$ cat src/rtl/serial_adder_pkg.sv
// Purpose: shared types and helpers for the digit-serial adder.
// Latency: n/a (types and constant functions only).
// Backpressure: n/a.
package serial_adder_pkg;

    // Controller states: IDLE waits for work, RUN walks the digits,
    // DONE presents the one-cycle completion pulse.
    typedef enum logic [1:0] {
        IDLE = 2'd0,
        RUN  = 2'd1,
        DONE = 2'd2
    } state_t;

    // Digit counter width; a single-digit operation still needs one bit.
    function automatic int cnt_width(input int n);
        return (n > 1) ? $clog2(n) : 1;
    endfunction

endpackage

$ cat src/rtl/digit_adder.sv
// Purpose: DIGIT-bit combinational ripple adder, exposing carry into its MSB.
// Latency: combinational.
// Backpressure: none.
module digit_adder #(
    parameter int DIGIT = 1
) (
    input  logic [DIGIT-1:0] a,
    input  logic [DIGIT-1:0] b,
    input  logic             cin,
    output logic [DIGIT-1:0] sum,
    output logic             cout,
    output logic             c_msb
);

    // carry[i] is the carry into bit i; carry[DIGIT] leaves the digit.
    logic [DIGIT:0] carry;

    assign carry[0] = cin;

    for (genvar i = 0; i < DIGIT; i++) begin : g_bit
        full_adder u_fa (
            .a  (a[i]),
            .b  (b[i]),
            .ci (carry[i]),
            .s  (sum[i]),
            .co (carry[i+1])
        );
    end

    assign cout  = carry[DIGIT];
    // When this digit is the top of the word, this feeds overflow detection.
    assign c_msb = carry[DIGIT-1];

endmodule

$ cat src/rtl/full_adder.sv
// Purpose: one-bit full adder cell used to build the digit ripple chain.
// Latency: combinational.
// Backpressure: none.
module full_adder (
    input  logic a,
    input  logic b,
    input  logic ci,
    output logic s,
    output logic co
);

    assign s  = a ^ b ^ ci;
    assign co = (a & b) | (ci & (a ^ b));

endmodule

$ cat src/rtl/serial_adder.sv
// Purpose: digit-serial add/subtract, DIGIT bits per clock through one digit_adder.
// Latency: start accepted at edge k -> done pulse in the cycle after edge k+WIDTH/DIGIT.
// Backpressure: ready low while running; start is ignored (not queued) until ready returns.
module serial_adder
    import serial_adder_pkg::*;
#(
    parameter int WIDTH = 8,
    parameter int DIGIT = 1
) (
    input  logic             clk,
    input  logic             reset_n,
    input  logic             start,
    input  logic [WIDTH-1:0] a,
    input  logic [WIDTH-1:0] b,
    input  logic             cin,
    input  logic             sub,
    output logic             ready,
    output logic             done,
    output logic [WIDTH-1:0] sum,
    output logic             cout,
    output logic             overflow
);

    localparam int N  = WIDTH / DIGIT;
    localparam int CW = cnt_width(N);

    // Reject parameter sets the digit walk cannot cover exactly.
    if (WIDTH < 2 || DIGIT < 1 || (WIDTH % DIGIT) != 0) begin : g_bad_params
        $error("serial_adder: WIDTH must be >= 2 and an exact multiple of DIGIT");
    end

    state_t            state;
    state_t            state_nxt;
    logic              accept;
    logic              step;
    logic              last;

    logic [WIDTH-1:0]  op_a;
    logic [WIDTH-1:0]  op_b;
    logic              carry;
    logic [CW-1:0]     cnt;
    logic [WIDTH-1:0]  acc;
    logic [WIDTH-1:0]  acc_next;
    int                idx;

    logic [DIGIT-1:0]  dig_a;
    logic [DIGIT-1:0]  dig_b;
    logic [DIGIT-1:0]  dig_sum;
    logic              dig_cout;
    logic              dig_cmsb;

    // The last digit is the one the counter sits on when it reaches N-1.
    assign last = (cnt == CW'(N - 1));

    // Bit offset of the digit currently being processed.
    always_comb begin
        idx = int'(cnt) * DIGIT;
    end

    // Select the current digit of each latched operand.
    always_comb begin
        dig_a = op_a[idx +: DIGIT];
        dig_b = op_b[idx +: DIGIT];
    end

    digit_adder #(
        .DIGIT (DIGIT)
    ) u_digit_adder (
        .a     (dig_a),
        .b     (dig_b),
        .cin   (carry),
        .sum   (dig_sum),
        .cout  (dig_cout),
        .c_msb (dig_cmsb)
    );

    // Accumulator with the current digit merged in, so the final result
    // can be loaded straight into sum on the completing edge.
    always_comb begin
        acc_next             = acc;
        acc_next[idx +: DIGIT] = dig_sum;
    end

    // State register.
    always_ff @(posedge clk or negedge reset_n) begin
        if (!reset_n) begin
            state <= IDLE;
        end else begin
            state <= state_nxt;
        end
    end

    // Next-state and handshake decode; DONE can chain straight into RUN.
    always_comb begin
        state_nxt = state;
        ready     = 1'b0;
        done      = 1'b0;
        accept    = 1'b0;
        step      = 1'b0;
        case (state)
            IDLE: begin
                ready = 1'b1;
                if (start) begin
                    accept    = 1'b1;
                    state_nxt = RUN;
                end
            end
            RUN: begin
                step = 1'b1;
                if (last) begin
                    state_nxt = DONE;
                end
            end
            DONE: begin
                ready = 1'b1;
                done  = 1'b1;
                if (start) begin
                    accept    = 1'b1;
                    state_nxt = RUN;
                end else begin
                    state_nxt = IDLE;
                end
            end
            default: begin
                state_nxt = IDLE;
            end
        endcase
    end

    // Operand capture and digit walk; subtraction is a + ~b + 1, so the
    // inverted subtrahend is latched and the carry seeded with 1.
    always_ff @(posedge clk or negedge reset_n) begin
        if (!reset_n) begin
            op_a  <= '0;
            op_b  <= '0;
            carry <= 1'b0;
            cnt   <= '0;
            acc   <= '0;
        end else if (accept) begin
            op_a  <= a;
            op_b  <= sub ? ~b : b;
            carry <= sub ? 1'b1 : cin;
            cnt   <= '0;
        end else if (step) begin
            acc   <= acc_next;
            carry <= dig_cout;
            if (last) begin
                cnt <= '0;
            end else begin
                cnt <= cnt + CW'(1);
            end
        end
    end

    // Result registers only move on the edge that enters DONE; the top
    // digit's carry goes to cout and never wraps back into the LSB.
    always_ff @(posedge clk or negedge reset_n) begin
        if (!reset_n) begin
            sum      <= '0;
            cout     <= 1'b0;
            overflow <= 1'b0;
        end else if (step && last) begin
            sum      <= acc_next;
            cout     <= dig_cout;
            overflow <= dig_cmsb ^ dig_cout;
        end
    end

    // The digit counter must stay inside the operand.
    a_cnt_range: assert property (@(posedge clk) disable iff (!reset_n)
        cnt <= CW'(N - 1));

    // Completion is a single-cycle pulse.
    a_done_pulse: assert property (@(posedge clk) disable iff (!reset_n)
        done |=> !done);

endmodule

$ cat config.mk
export PLATFORM = ihp-sg13g2
export DESIGN_NAME = serial_adder
export DESIGN_NICKNAME = d
export VERILOG_FILES = /design/src/rtl/serial_adder_pkg.sv /design/src/rtl/digit_adder.sv /design/src/rtl/full_adder.sv /design/src/rtl/serial_adder.sv
export SDC_FILE = /design/constraint.sdc
export NUM_CORES = 1
export LEC_CHECK = 0
export BUFFER_PORTS_ARGS = -buffer_cell sg13g2_buf_2
export CAP_MARGIN = 20
export CORE_MARGIN = 20
export CORE_UTILIZATION = 23
export CTS_CLUSTER_SIZE = 8
export DETAILED_ROUTE_END_ITERATION = 6
export GPL_TIMING_DRIVEN = 0
export PLACE_DENSITY_LB_ADDON = 0.3
export SETUP_SLACK_MARGIN = 0.4
export SKIP_CTS_REPAIR_TIMING = 1
export SYNTH_ARGS = -nofsm -noshare
export SYNTH_HDL_FRONTEND = slang
export SYNTH_SLANG_ARGS = --single-unit
$ cat constraint.sdc
create_clock -name clk -period 1.7 [get_ports clk]
set_input_delay 0.17 -clock clk [delete_from_list [all_inputs] [get_ports clk]]
set_output_delay 0.17 -clock clk [all_outputs]
set_load 0.03 [all_outputs]
# ---- Word level (Yosys, flattened, before mapping)
# Cells that the tools add are included.
dict set report word_totals {
  out_inout_bits 12
  inputBits 21
  word_cells 53
  register_bits 40
}
dict set report op_classes {
  n_shift 2
  muxes 19
  magnitude_cmp 2
  eq_ne 5
  n_reduce_logical 7
  addsub 1
  n_bitwise 8
}
# cell n
set op_table {}
lappend op_table {{$shiftx 8x4->1} 2}
lappend op_table {{$mux 1} 10}
lappend op_table {{$mux 3} 3}
lappend op_table {{$bwmux 8} 1}
lappend op_table {{$mux 8} 1}
lappend op_table {{$not 8->8} 1}
lappend op_table {{$pmux 2 s3} 1}
lappend op_table {{$lt 3x4->1 const B} 1}
lappend op_table {{$mux 2} 2}
lappend op_table {{$ne 2x2->1 const B} 2}
lappend op_table {{$reduce_and 2->1} 2}
lappend op_table {{$add 3x1->3 const B} 1}
lappend op_table {{$demux 1 s3} 1}
lappend op_table {{$eq 3x3->1 const B} 1}
lappend op_table {{$ge 3x1->1 const B} 1}
lappend op_table {{$xor 1x1->1} 3}
lappend op_table {{$and 1x1->1} 2}
lappend op_table {{$eq 2x1->1 const B} 1}
lappend op_table {{$eq 2x2->1 const B} 1}
lappend op_table {{$logic_and 1x1->1} 2}
lappend op_table {{$logic_not 2->1} 1}
lappend op_table {{$reduce_bool 2->1} 1}
lappend op_table {{$reduce_or 2->1} 1}
lappend op_table {{$not 1->1} 1}
lappend op_table {{$or 1x1->1} 1}

# ---- Longest topological paths before layout
# Gate-level depths: netlist of the first run.
dict set report logic_depth {
  depth_word 6
  ltp_mapped 7
  depth_no_buf 5
}

# ---- Cells and area by module
# From an unflattened synthesis of the first run, not the netlist that was laid out.
dict set report unflattened {
  hier_cells 147
  hier_area_um2 3295.0
}
# module cells_per_inst n_inst area_each_um2
set modules_own_cells {}
lappend modules_own_cells {serial_adder 141 1 3235.1}
lappend modules_own_cells {full_adder 5 1 52.6}
lappend modules_own_cells {digit_adder 1 1 7.3}

# ---- Worst setup path after synthesis of the first run
# Ideal clock, no wire load.
dict set report synth_path {
  kind {register -> register}
  from {register cnt[1]}
  to {register acc[0]}
  setup_slack_ns 0.450
  setup_ns 0.121
  stages_incl_launch_ff 7
  period_less_slack_ns 1.250
  t_arrival_ns 1.129
  n_path_buf 1
  required_time_ns 1.579
  cell_sequence {dfrbpq_1 -> buf_8 -> mux2_1 -> mux4_1 -> xnor2_1 -> xnor2_1 -> mux2_1}
}
dict set report synth_between {
  elab_chain_len 5
  elab_cells_between_ends 10
  classes_between {2 x order compare; 2 x shift; 3 x mux; 2 x bitwise; 1 x reduce/logical}
}
# item line
set synth_rtl {}
lappend synth_rtl {{from (decl)} serial_adder.sv:41} ;# logic [CW-1:0] cnt;
lappend synth_rtl {{from (signal assigned)} serial_adder.sv:150} ;# cnt <= cnt + CW'(1);
lappend synth_rtl {{$lt 3x4->1 (implied by the code) / $ge 3x1->1 (equally long branches)} serial_adder.sv:81} ;# acc_next[idx +: DIGIT] = dig_sum;
lappend synth_rtl {{$logic_and 1x1->1 (implied by the code)} serial_adder.sv:81}
lappend synth_rtl {{$mux 1 (implied by the code)} serial_adder.sv:81}
lappend synth_rtl {{$demux 1 s3} serial_adder.sv:81}
lappend synth_rtl {{$bwmux 8 (*)} serial_adder.sv:81}
lappend synth_rtl {{to (signal assigned)} serial_adder.sv:145} ;# acc <= acc_next;
lappend synth_rtl {{to (decl)} serial_adder.sv:42} ;# logic [WIDTH-1:0] acc;
# Mark *: on every way between the ends. The rest lies on a longest branch, timed or not.
# A chain may end at the register's enable or synchronous reset.

# ---- Worst setup path after layout of the first run
dict set report layout_path {
  from {register cnt[1]}
  to {register acc[2]}
}
# The elaborated chain is that of the path after synthesis.

==> results of run 1 <==
[routing by layer]
metal   GRT usage (%)  part of all wire, %
Metal3           6.16                   49
Metal4              0                 0.31
Metal2           7.35                   51
Metal5              0                    0
[placed cells by master (no fill, tap or decap)]
master and count:
and2_1 3, dfrbpq_2 3, or2_1 2, nor2b_1 2, nand3_1 2, nor4_1 1
buf_16 1, buf_2 35, dfrbpq_1 36, nand2_1 15, buf_1 22, inv_2 1
nor2b_2 1, or3_1 1, buf_4 12, nor2_1 7, a21oi_1 6, mux2_2 3
inv_8 1, a22oi_1 1, a221oi_1 1, buf_8 3, xnor2_1 10, mux4_1 1
mux2_1 28, nor3_1 2, inv_1 6, nand2_2 1, nand2b_1 7, o21ai_1 14
a21o_1 2
[worst max-delay path, stage by stage, from the launching register on]
cell	delay, ps
dfrbpq_2	200
buf_8	70
buf_16	60
mux2_1	150
mux4_1	240
xnor2_1	130
xnor2_1	130
buf_8	100
mux2_1	110
[through the flow]
step | instances | hold WS [ps] | utilization [%]
2_1_floorplan | 164 | 261 | -
3_3_place_gp | 195 | 274 | 25.9
3_5_place_dp | 208 | 277 | 26.6
4_1_cts | 218 | 120 | 27.5
5_1_grt | 230 | 103 | 28.8
6_report | 230 | 128 | 28.8
[cells by family after synthesis]
family / share of synthesized area [%]
and+or+nand+nor: 10.7
DFF: 56.1
muxes: 17.8
AOI/OAI and AO/OA: 6.82
buffers and inverters: 4.32
xor gates and xnor gates: 4.26
[final cells by class]
| cell class | count | area, um^2 | share of cell area [%] |
|---|---|---|---|
| flip-flops and latches | 39 | 1920 | 46.8 |
| repair buffers | 56 | 530 | 12.9 |
| clock inverters | 1 | 5.44 | 0.133 |
| multi-input cells | 110 | 1350 | 33.1 |
| inverters | 7 | 52.6 | 1.28 |
| plain buffers | 8 | 107 | 2.61 |
| clock buffers | 9 | 131 | 3.19 |
[sequential cells by signal (all words and copies together), names as in the netlist]
| register | cells |
|---|---|
| overflow | 1 |
| carry | 1 |
| op_b | 8 |
| acc | 7 |
| state | 2 |
| cout | 1 |
| op_a | 8 |
| cnt | 3 |
| sum | 8 |
[worst max-delay path by stage]
stage / from / end / cells past startpoint
6_report: cnt[1] / acc[2] / 8
4_1_cts: cnt[1] / acc[2] / 7
3_3_place_gp: cnt[1] / acc[2] / 6
2_1_floorplan: cnt[1] / acc[0] / 6
3_5_place_dp: cnt[1] / acc[2] / 7
5_1_grt: cnt[1] / sum[7] / 8
[where the power goes]
part | switching, mW | internal [mW]
clock | 0.205 | 0.196
sequential | 0.141 | 1.84
combinational | 0.697 | 0.848
==> results_dict.tcl, run 1 <==
set metrics [dict create \
    status "finished, final reports clean" \
    wl_um 6080 \
    nets 252 \
    via_per_inst 5.63 \
    initial_core_util_pct 23.9 \
    reg2reg_depth 8 \
    hp-class "in -> reg" \
    start_kind "flip-flop" \
    grt_overflow 0 \
    hold_path_depth 2 \
    setup_viol 0 \
    wl_metal3_um 2980 \
    gp_congestion 0.501 \
    wire_per_inst_um 26.5 \
    port-buffer-count 31 \
    hold_path_end "op_a[5]" \
    die_h_um 162 \
    coreArea_um2 14200 \
    syn2layout_area_growth_pct 20.3 \
    route.vias.total 1296 \
    core.rowCount 31 \
    drive_gt1_share_pct 26.5 \
    mappedNetlistArea_um2 3400 \
    wl_metal4_um 19 \
    num_antenna_cells 0 \
    clockBufferDepth 2 \
    hold_start "a[5]" \
    clk_pin_slew_worst_paths_ps 40 \
    fin_crit_sh_pct 77.2 \
    synth_area_per_cell_um2 20.8 \
    fin_crit_ps 1310 \
    place.detailed.hpwl_um 4520 \
    yosysSeqAreaShare_pct 56.1 \
    die-area_um2 26100 \
    grt_pass1_wl_um 9380 \
    fmax_ghz 0.762 \
    cts.sinks 39 \
    synth_top_area_share_pct 56.1 \
    maxSlewViolCount 0 \
    htreeDepth 3 \
    cts_tree "done" \
    drc 0 \
    fin_skew_ps 4.98 \
    timing.rr.end "acc[2]" \
    power.leakage_nw 653 \
    cts_root_buf "buf_4" \
    io_pins 33 \
    dr.pass1.iters 5 \
    place_ws_ps 44.8 \
    synthTopCellsByCount "dfrbpq_1, mux2_1, nand2_1" \
    fin_ws_ps 387 \
    cp_data_required_time_ps 1820 \
    cp-end-kind "flip-flop" \
    syn-num-nets 185 \
    worstPathArrival_ps 1430 \
    fin_area_um2 4100 \
    drt_iter0_drc 69 \
    yosys_warnings 1 \
    synth.most_common_cell "dfrbpq_1" \
    maxSlewHeadroom_pct 90.5 \
    synth_cell_types 26 \
    cap_violations 0 \
    cts_inserted_buffers 9 \
    grt_pass1_vias 1442 \
    clock_latency_ps 230 \
    ff2ff_setup_slack_ps 390 \
    rsz0062_at_grt "true" \
    final.setup.tns_ps 0 \
    drv_fanout 0 \
    worstReg2RegStart "cnt[1]" \
    final_hold_viol_count 0 \
    synth_top_cells_by_area "dfrbpq_1, mux2_1, xnor2_1" \
    syn_inst 164 \
    worstSetupPathType "reg -> reg" \
    drt-metal2-wl_um 3090 \
    final_antenna_net_count 0 \
    yosysTopAreaCell "dfrbpq_1" \
    fillCellCount 970 \
    max_slew.worst_pin.slew_ps 238 \
    power_mw 3.93 \
    cellPowerDensity_nw_per_um2 959 \
    path_max_fanout 8 \
    ys_seq_elements 39 \
    grt_usage_pct 3.35 \
    dpl_cell_area_um2 3780 \
    synth_flop_cell "dfrbpq_1" \
    die_x_um 162 \
    vdd_ir_drop_max_mv 15.1 \
    grt_max_degree 9 \
    nWellTaps 0 \
    antenna_found_initial 0 \
]
Power figures use the tool's default switching activity.
==> inputs of run 2 (changes only) <==
Settings changed: ABC_AREA set to 1.
Clock period 1.7 ns to 1.2 ns, I/O delays scaled along.
==> run 2 against run 1 <==
The run now ends with setup timing unresolved. Core utilization increased by 2.8 points. Worst setup slack worse by 510 ps. Fmax down 0.77%.
==> results_dict.tcl, run 2 <==
set metrics [dict create \
    status "finished with violations" \
    failed_checks "setup timing" \
    place.detailed.hpwl_um 5840 \
    cts_tree "done" \
    setup_viol 17 \
    fin_crit_sh_pct 110 \
    ys_seq_elements 39 \
    fillCellCount 1080 \
    hp-class "in -> reg" \
    grt_overflow 0 \
    synth_flop_cell "dfrbpq_1" \
    wl_um 7990 \
    clockBufferDepth 2 \
    core.rowCount 33 \
    synth_top_area_share_pct 50.8 \
    worstPathArrival_ps 1430 \
    max_slew.worst_pin.slew_ps 239 \
    yosys_warnings 1 \
    critPathBufInv 2 \
    cts_root_buf "buf_4" \
    antenna_found_initial 0 \
    layout_commonest_cell "nand2_1" \
    synthTopCellsByCount "nand2_1, dfrbpq_1, nand3_1" \
    die_h_um 168 \
    htreeDepth 3 \
    nWellTaps 0 \
    cellPowerDensity_nw_per_um2 1260 \
    synth_top_cells_by_area "dfrbpq_1, nand2_1, nand3_1" \
    port-buffer-count 31 \
    cts_inserted_buffers 9 \
    worstSetupPathType "reg -> reg" \
    grt_usage_pct 3.88 \
    largest_registers "op_a x8, op_b x8, sum x8" \
    cp-end-kind "flip-flop" \
    grt_max_degree 9 \
    crit_cells 13 \
    cp_data_required_time_ps 1310 \
    mappedNetlistArea_um2 3760 \
    fin_crit_ps 1320 \
    wire_per_inst_um 23.4 \
    power_mw 6.33 \
    maxSlewHeadroom_pct 90.5 \
    rsz0062_at_grt "true" \
    hold_path_depth 3 \
    final_cell_mix "nand2_1, buf_1, buf_2, dfrbpq_1, nand3_1" \
    syn-num-nets 268 \
    dr.pass1.iters 4 \
    final.setup.tns_ps -1670 \
    drv_fanout 0 \
    yosysSeqAreaShare_pct 50.8 \
    drive_gt1_share_pct 33.4 \
    gp_congestion 0.483 \
    max_stage_delay_ps 250 \
    crit_family "simple AND/OR/NAND/NOR gates" \
    nets 357 \
    grt_pass1_wl_um 11900 \
    fin_skew_ps 7.66 \
    drc 0 \
    slowest_stage "dfrbpq_2" \
    cts.sinks 39 \
    initial_core_util_pct 23.7 \
    coreArea_um2 15900 \
    yosysTopAreaCell "dfrbpq_1" \
    path_max_fanout 8 \
    vdd_ir_drop_max_mv 19.5 \
    synth.most_common_cell "nand2_1" \
    final_antenna_net_count 0 \
    synth_cell_types 24 \
    reg2reg_depth 13 \
    route.vias.total 1813 \
    via_per_inst 5.32 \
    start_kind "flip-flop" \
    power.leakage_nw 707 \
    fmax_ghz 0.756 \
    syn2layout_area_growth_pct 33.3 \
    syn_inst 247 \
    io_pins 33 \
    die-area_um2 28200 \
    drt_iter0_drc 69 \
    final_hold_viol_count 0 \
    crit_chain "nand2_2, nor2_2, nand2_2, inv_1, nor2_1, nand2_1, nor2_2, nand2_2, nand3_1, buf_8, nand3_1, nand3_1, nand2_1" \
    cap_violations 0 \
    clock_latency_ps 230 \
    clk_pin_slew_worst_paths_ps 40 \
    fin_ws_ps -123 \
    num_antenna_cells 0 \
    synth_area_per_cell_um2 15.2 \
    grt_pass1_vias 1834 \
    die_x_um 168 \
    maxSlewViolCount 0 \
]
==> run 2: final timing paths <==
kind	slack [ps]	end	from
worst max register to register	-120	acc[6]	cnt[1]
worst min-delay path	70	op_a[5]	a[5]
worst max-delay path	-120	acc[6]	cnt[1]
min in group asynchronous	220	sum[6]	reset_n
max in group asynchronous	600	carry	reset_n
worst min register to register	300	sum[6]	sum[6]
==> run 2: where the power goes <==
| part | switching [mW] | internal (mW) | total, mW |
|---|---|---|---|
| registers | 0.242 | 2.60 | 2.84 |
| logic | 1.49 | 1.35 | 2.84 |
| clock network | 0.318 | 0.334 | 0.652 |
| total | 2.05 | 4.28 | 6.33 |
==> run 2: cells by family after synthesis <==
| group | share of synthesized area (%) |
|---|---|
| and+or+nand+nor | 31.6 |
| DFF | 50.8 |
| buffers and inverters | 6.47 |
| AOI/OAI and AO/OA | 5.12 |
| xor gates and xnor gates | 3.09 |
| muxes | 2.90 |
==> run 2: routing by layer <==
metal / up-vias / GRT usage (%) / routed length, um
Metal5: - / 0 / 0
Metal4: 0 / 0 / 178
Metal3: 22 / 6.56 / 3710
Metal2: 780 / 9.28 / 4100
Metal1: 1011 / - / -
==> run 2: layout make-up <==
class	instances	area, um^2	area share [%]
sequential	39	1920	38.3
clock buffer	15	174	3.48
multi-input combinational	177	1710	34.2
clock inverter	1	5.44	0.109
timing repair buffer	78	882	17.6
inverter	23	149	2.97
buffer	8	165	3.30
==> run 2: tightest hold or removal path, stage by stage <==
cell     delay (ps)
buf_2            60
nor2_1           60
a21oi_1          30
==> run 2: through the flow <==
step | instance area [um^2] | util [%] | cells | hold slack [ps] | worst slack, ps
global route | 5010 | 31.6 | 341 | 48.8 | -257
finish | 5010 | 31.6 | 341 | 71.8 | -123
global placement | 4080 | 25.7 | 278 | 280 | -86.3
detailed placement | 4180 | 26.3 | 292 | 283 | -346
floorplan | 3800 | - | 247 | 217 | 105
CTS | 4360 | 27.5 | 308 | 58.7 | -369
==> inputs of run 3 (changes only) <==
==> constraint.sdc (replaced) <==
create_clock -name clk -period 1.2 [get_ports clk]
set_input_delay 0 -clock clk [delete_from_list [all_inputs] [get_ports clk]]
set_output_delay 0 -clock clk [all_outputs]
set_load 0.03 [all_outputs]
==> run 3 against run 2 <==
The flow still finishes with violations (setup timing). Clock skew is essentially flat. First-iteration DRC count up 2.9%. Critical path depth grew 1. Cell count rose by 4.7%. Design area rose by 5.2%. Fmax is 0.43% higher. Count of clock-buffer cells in the layout unchanged. Worst hold slack worse by 53 ps. Clock power is essentially flat. Critical path type unchanged. Register-to-register slack about the same.
==> results_dict.tcl, run 3 (same netlist as run 2, synthesis figures left out) <==
set metrics [dict create \
    status "finished with violations" \
    failed_checks "setup timing" \
    worstPathArrival_ps 1430 \
    hp-class "in -> reg" \
    largest_registers "op_a x8, op_b x8, sum x8" \
    syn2layout_area_growth_pct 40.2 \
    io_pins 33 \
    port-buffer-count 31 \
    seqPwrFrac_pct 44.6 \
    dr.pass1.iters 4 \
    final_cell_mix "nand2_1, buf_1, buf_2, dfrbpq_1, nand3_1" \
    pwr-share-comb_pct 45.1 \
    antenna_found_initial 0 \
    max_stage_delay_ps 210 \
    final_hold_viol_count 0 \
    stdcell_count 357 \
    fin_area_um2 5270 \
    slowest_stage "dfrbpq_2" \
    cts.sinks 39 \
    setup_viol 17 \
    fin_ws_ps -117 \
    drv_fanout 0 \
    fin_util_pct 33.2 \
    fmax_ghz 0.759 \
    place_ws_ps -346 \
    grt_pass1_vias 1834 \
    place.detailed.hpwl_um 5840 \
    die_h_um 168 \
    htreeDepth 3 \
    via_per_inst 5.25 \
    placedCellCount 292 \
    drive_gt1_share_pct 31.9 \
    dpl_cell_area_um2 4180 \
    fin_crit_sh_pct 110 \
    maxSlewViolCount 0 \
    final_antenna_net_count 0 \
    nets 373 \
    layout_commonest_cell "nand2_1" \
    cts_inserted_buffers 9 \
    num_antenna_cells 0 \
    cellPowerDensity_nw_per_um2 1210 \
    p_sw_mw 2.05 \
    power.leakage_nw 694 \
    clockBufferDepth 2 \
    coreArea_um2 15900 \
    clock_latency_ps 230 \
    p_clk_share_pct 10.3 \
    start_kind "flip-flop" \
    initial_core_util_pct 23.7 \
    fin_crit_ps 1320 \
    nWellTaps 0 \
    cp-end-kind "flip-flop" \
    worstSetupPathType "reg -> reg" \
    cap_violations 0 \
    rsz0062_at_grt "true" \
    grt_usage_pct 3.88 \
    max_slew.worst_pin.slew_ps 241 \
    fin_skew_ps 8.15 \
    grt_max_degree 9 \
    p_sw_share_pct 32.3 \
    route.vias.total 1873 \
    drc 0 \
    vdd_ir_drop_max_mv 12.3 \
    maxSlewHeadroom_pct 90.4 \
    fillCellCount 1069 \
    drt_iter0_drc 71 \
    hold_slack_ps 18.9 \
    grt_overflow 0 \
    crit_family "simple AND/OR/NAND/NOR gates" \
    die_x_um 168 \
    die-area_um2 28200 \
    cts_root_buf "buf_4" \
    cts_tree "done" \
    cp_data_required_time_ps 1320 \
    p_int_mw 4.31 \
    wire_per_inst_um 22.5 \
    clk_pin_slew_worst_paths_ps 50 \
    critPathBufInv 3 \
    path_max_fanout 8 \
    wl_um 8020 \
    crit_chain "buf_8, buf_8, nor3_2, nand2_2, nand2_1, nor2_1, nand2_1, nand2_2, nand2_2, nand2_2, buf_1, nand3_1, nand3_1, nand2_1" \
    gp_congestion 0.483 \
    core.rowCount 33 \
    grt_pass1_wl_um 11900 \
    path_common_cell "nand2_2" \
]
[run 3: cell count changes in the layout (fill, tap and decap cells not counted)]
cell and change:
dlygate4sd3_1 +16
[run 3: through the flow]
step / total power [mW] / setup TNS (ps)
finish: 6.36 / -1620
global route: 6.78 / -3600
CTS: 5.69 / -5560
detailed placement: 5.02 / -5160
global placement: 4.95 / -881
floorplan: 4.40 / 0
[run 3: path summary, 6_finish.rpt]
path | from | to | slack (ps) | cells after the start
worst max-delay path | cnt[0] | acc[3] | -120 | 14
min in group asynchronous | reset_n | sum[6] | 90 | 2
worst max register to register | cnt[0] | acc[3] | -120 | 14
max in group asynchronous | reset_n | carry | 720 | 3
worst min register to register | sum[6] | sum[6] | 300 | 2
worst min-delay path | sub | op_b[2] | 20 | 3
[run 3: worst register-to-register path: stages (launching register included)]
cell	delay [ps]
dfrbpq_2	210
buf_8	80
buf_8	80
nor3_2	160
nand2_2	80
nand2_1	50
nor2_1	40
nand2_1	40
nand2_2	70
nand2_2	50
nand2_2	110
buf_1	100
nand3_1	40
nand3_1	70
nand2_1	40
[run 3: cell type report]
cell class / instances / area, um^2 / area share, %
sequential: 39 / 1920 / 36.4
multi-input combinational: 177 / 1710 / 32.5
timing repair buffer: 94 / 1140 / 21.7
clock buffer: 15 / 174 / 3.31
buffer: 8 / 165 / 3.13
inverter: 23 / 149 / 2.82
clock inverter: 1 / 5.44 / 0.103
[run 3: routing by layer]
metal   vias to the layer above  GRT usage (%)  wire length (um)
Metal5                        -              0                 0
Metal4                        0              0               147
Metal3                       23           6.56              3720
Metal2                      807           9.28              4160
Metal1                     1043              -                 -
[run 3: power by group through the flow]
stage          registers (mW)  clock network (mW)  logic (mW)
2_1_floorplan            2.93                   0        1.47
3_3_place_gp             2.85                   0        2.10
3_5_place_dp             2.86                   0        2.16
4_1_cts                  2.84               0.676        2.18
5_1_grt                  2.89               0.729        3.16
6_report                 2.84               0.655        2.87
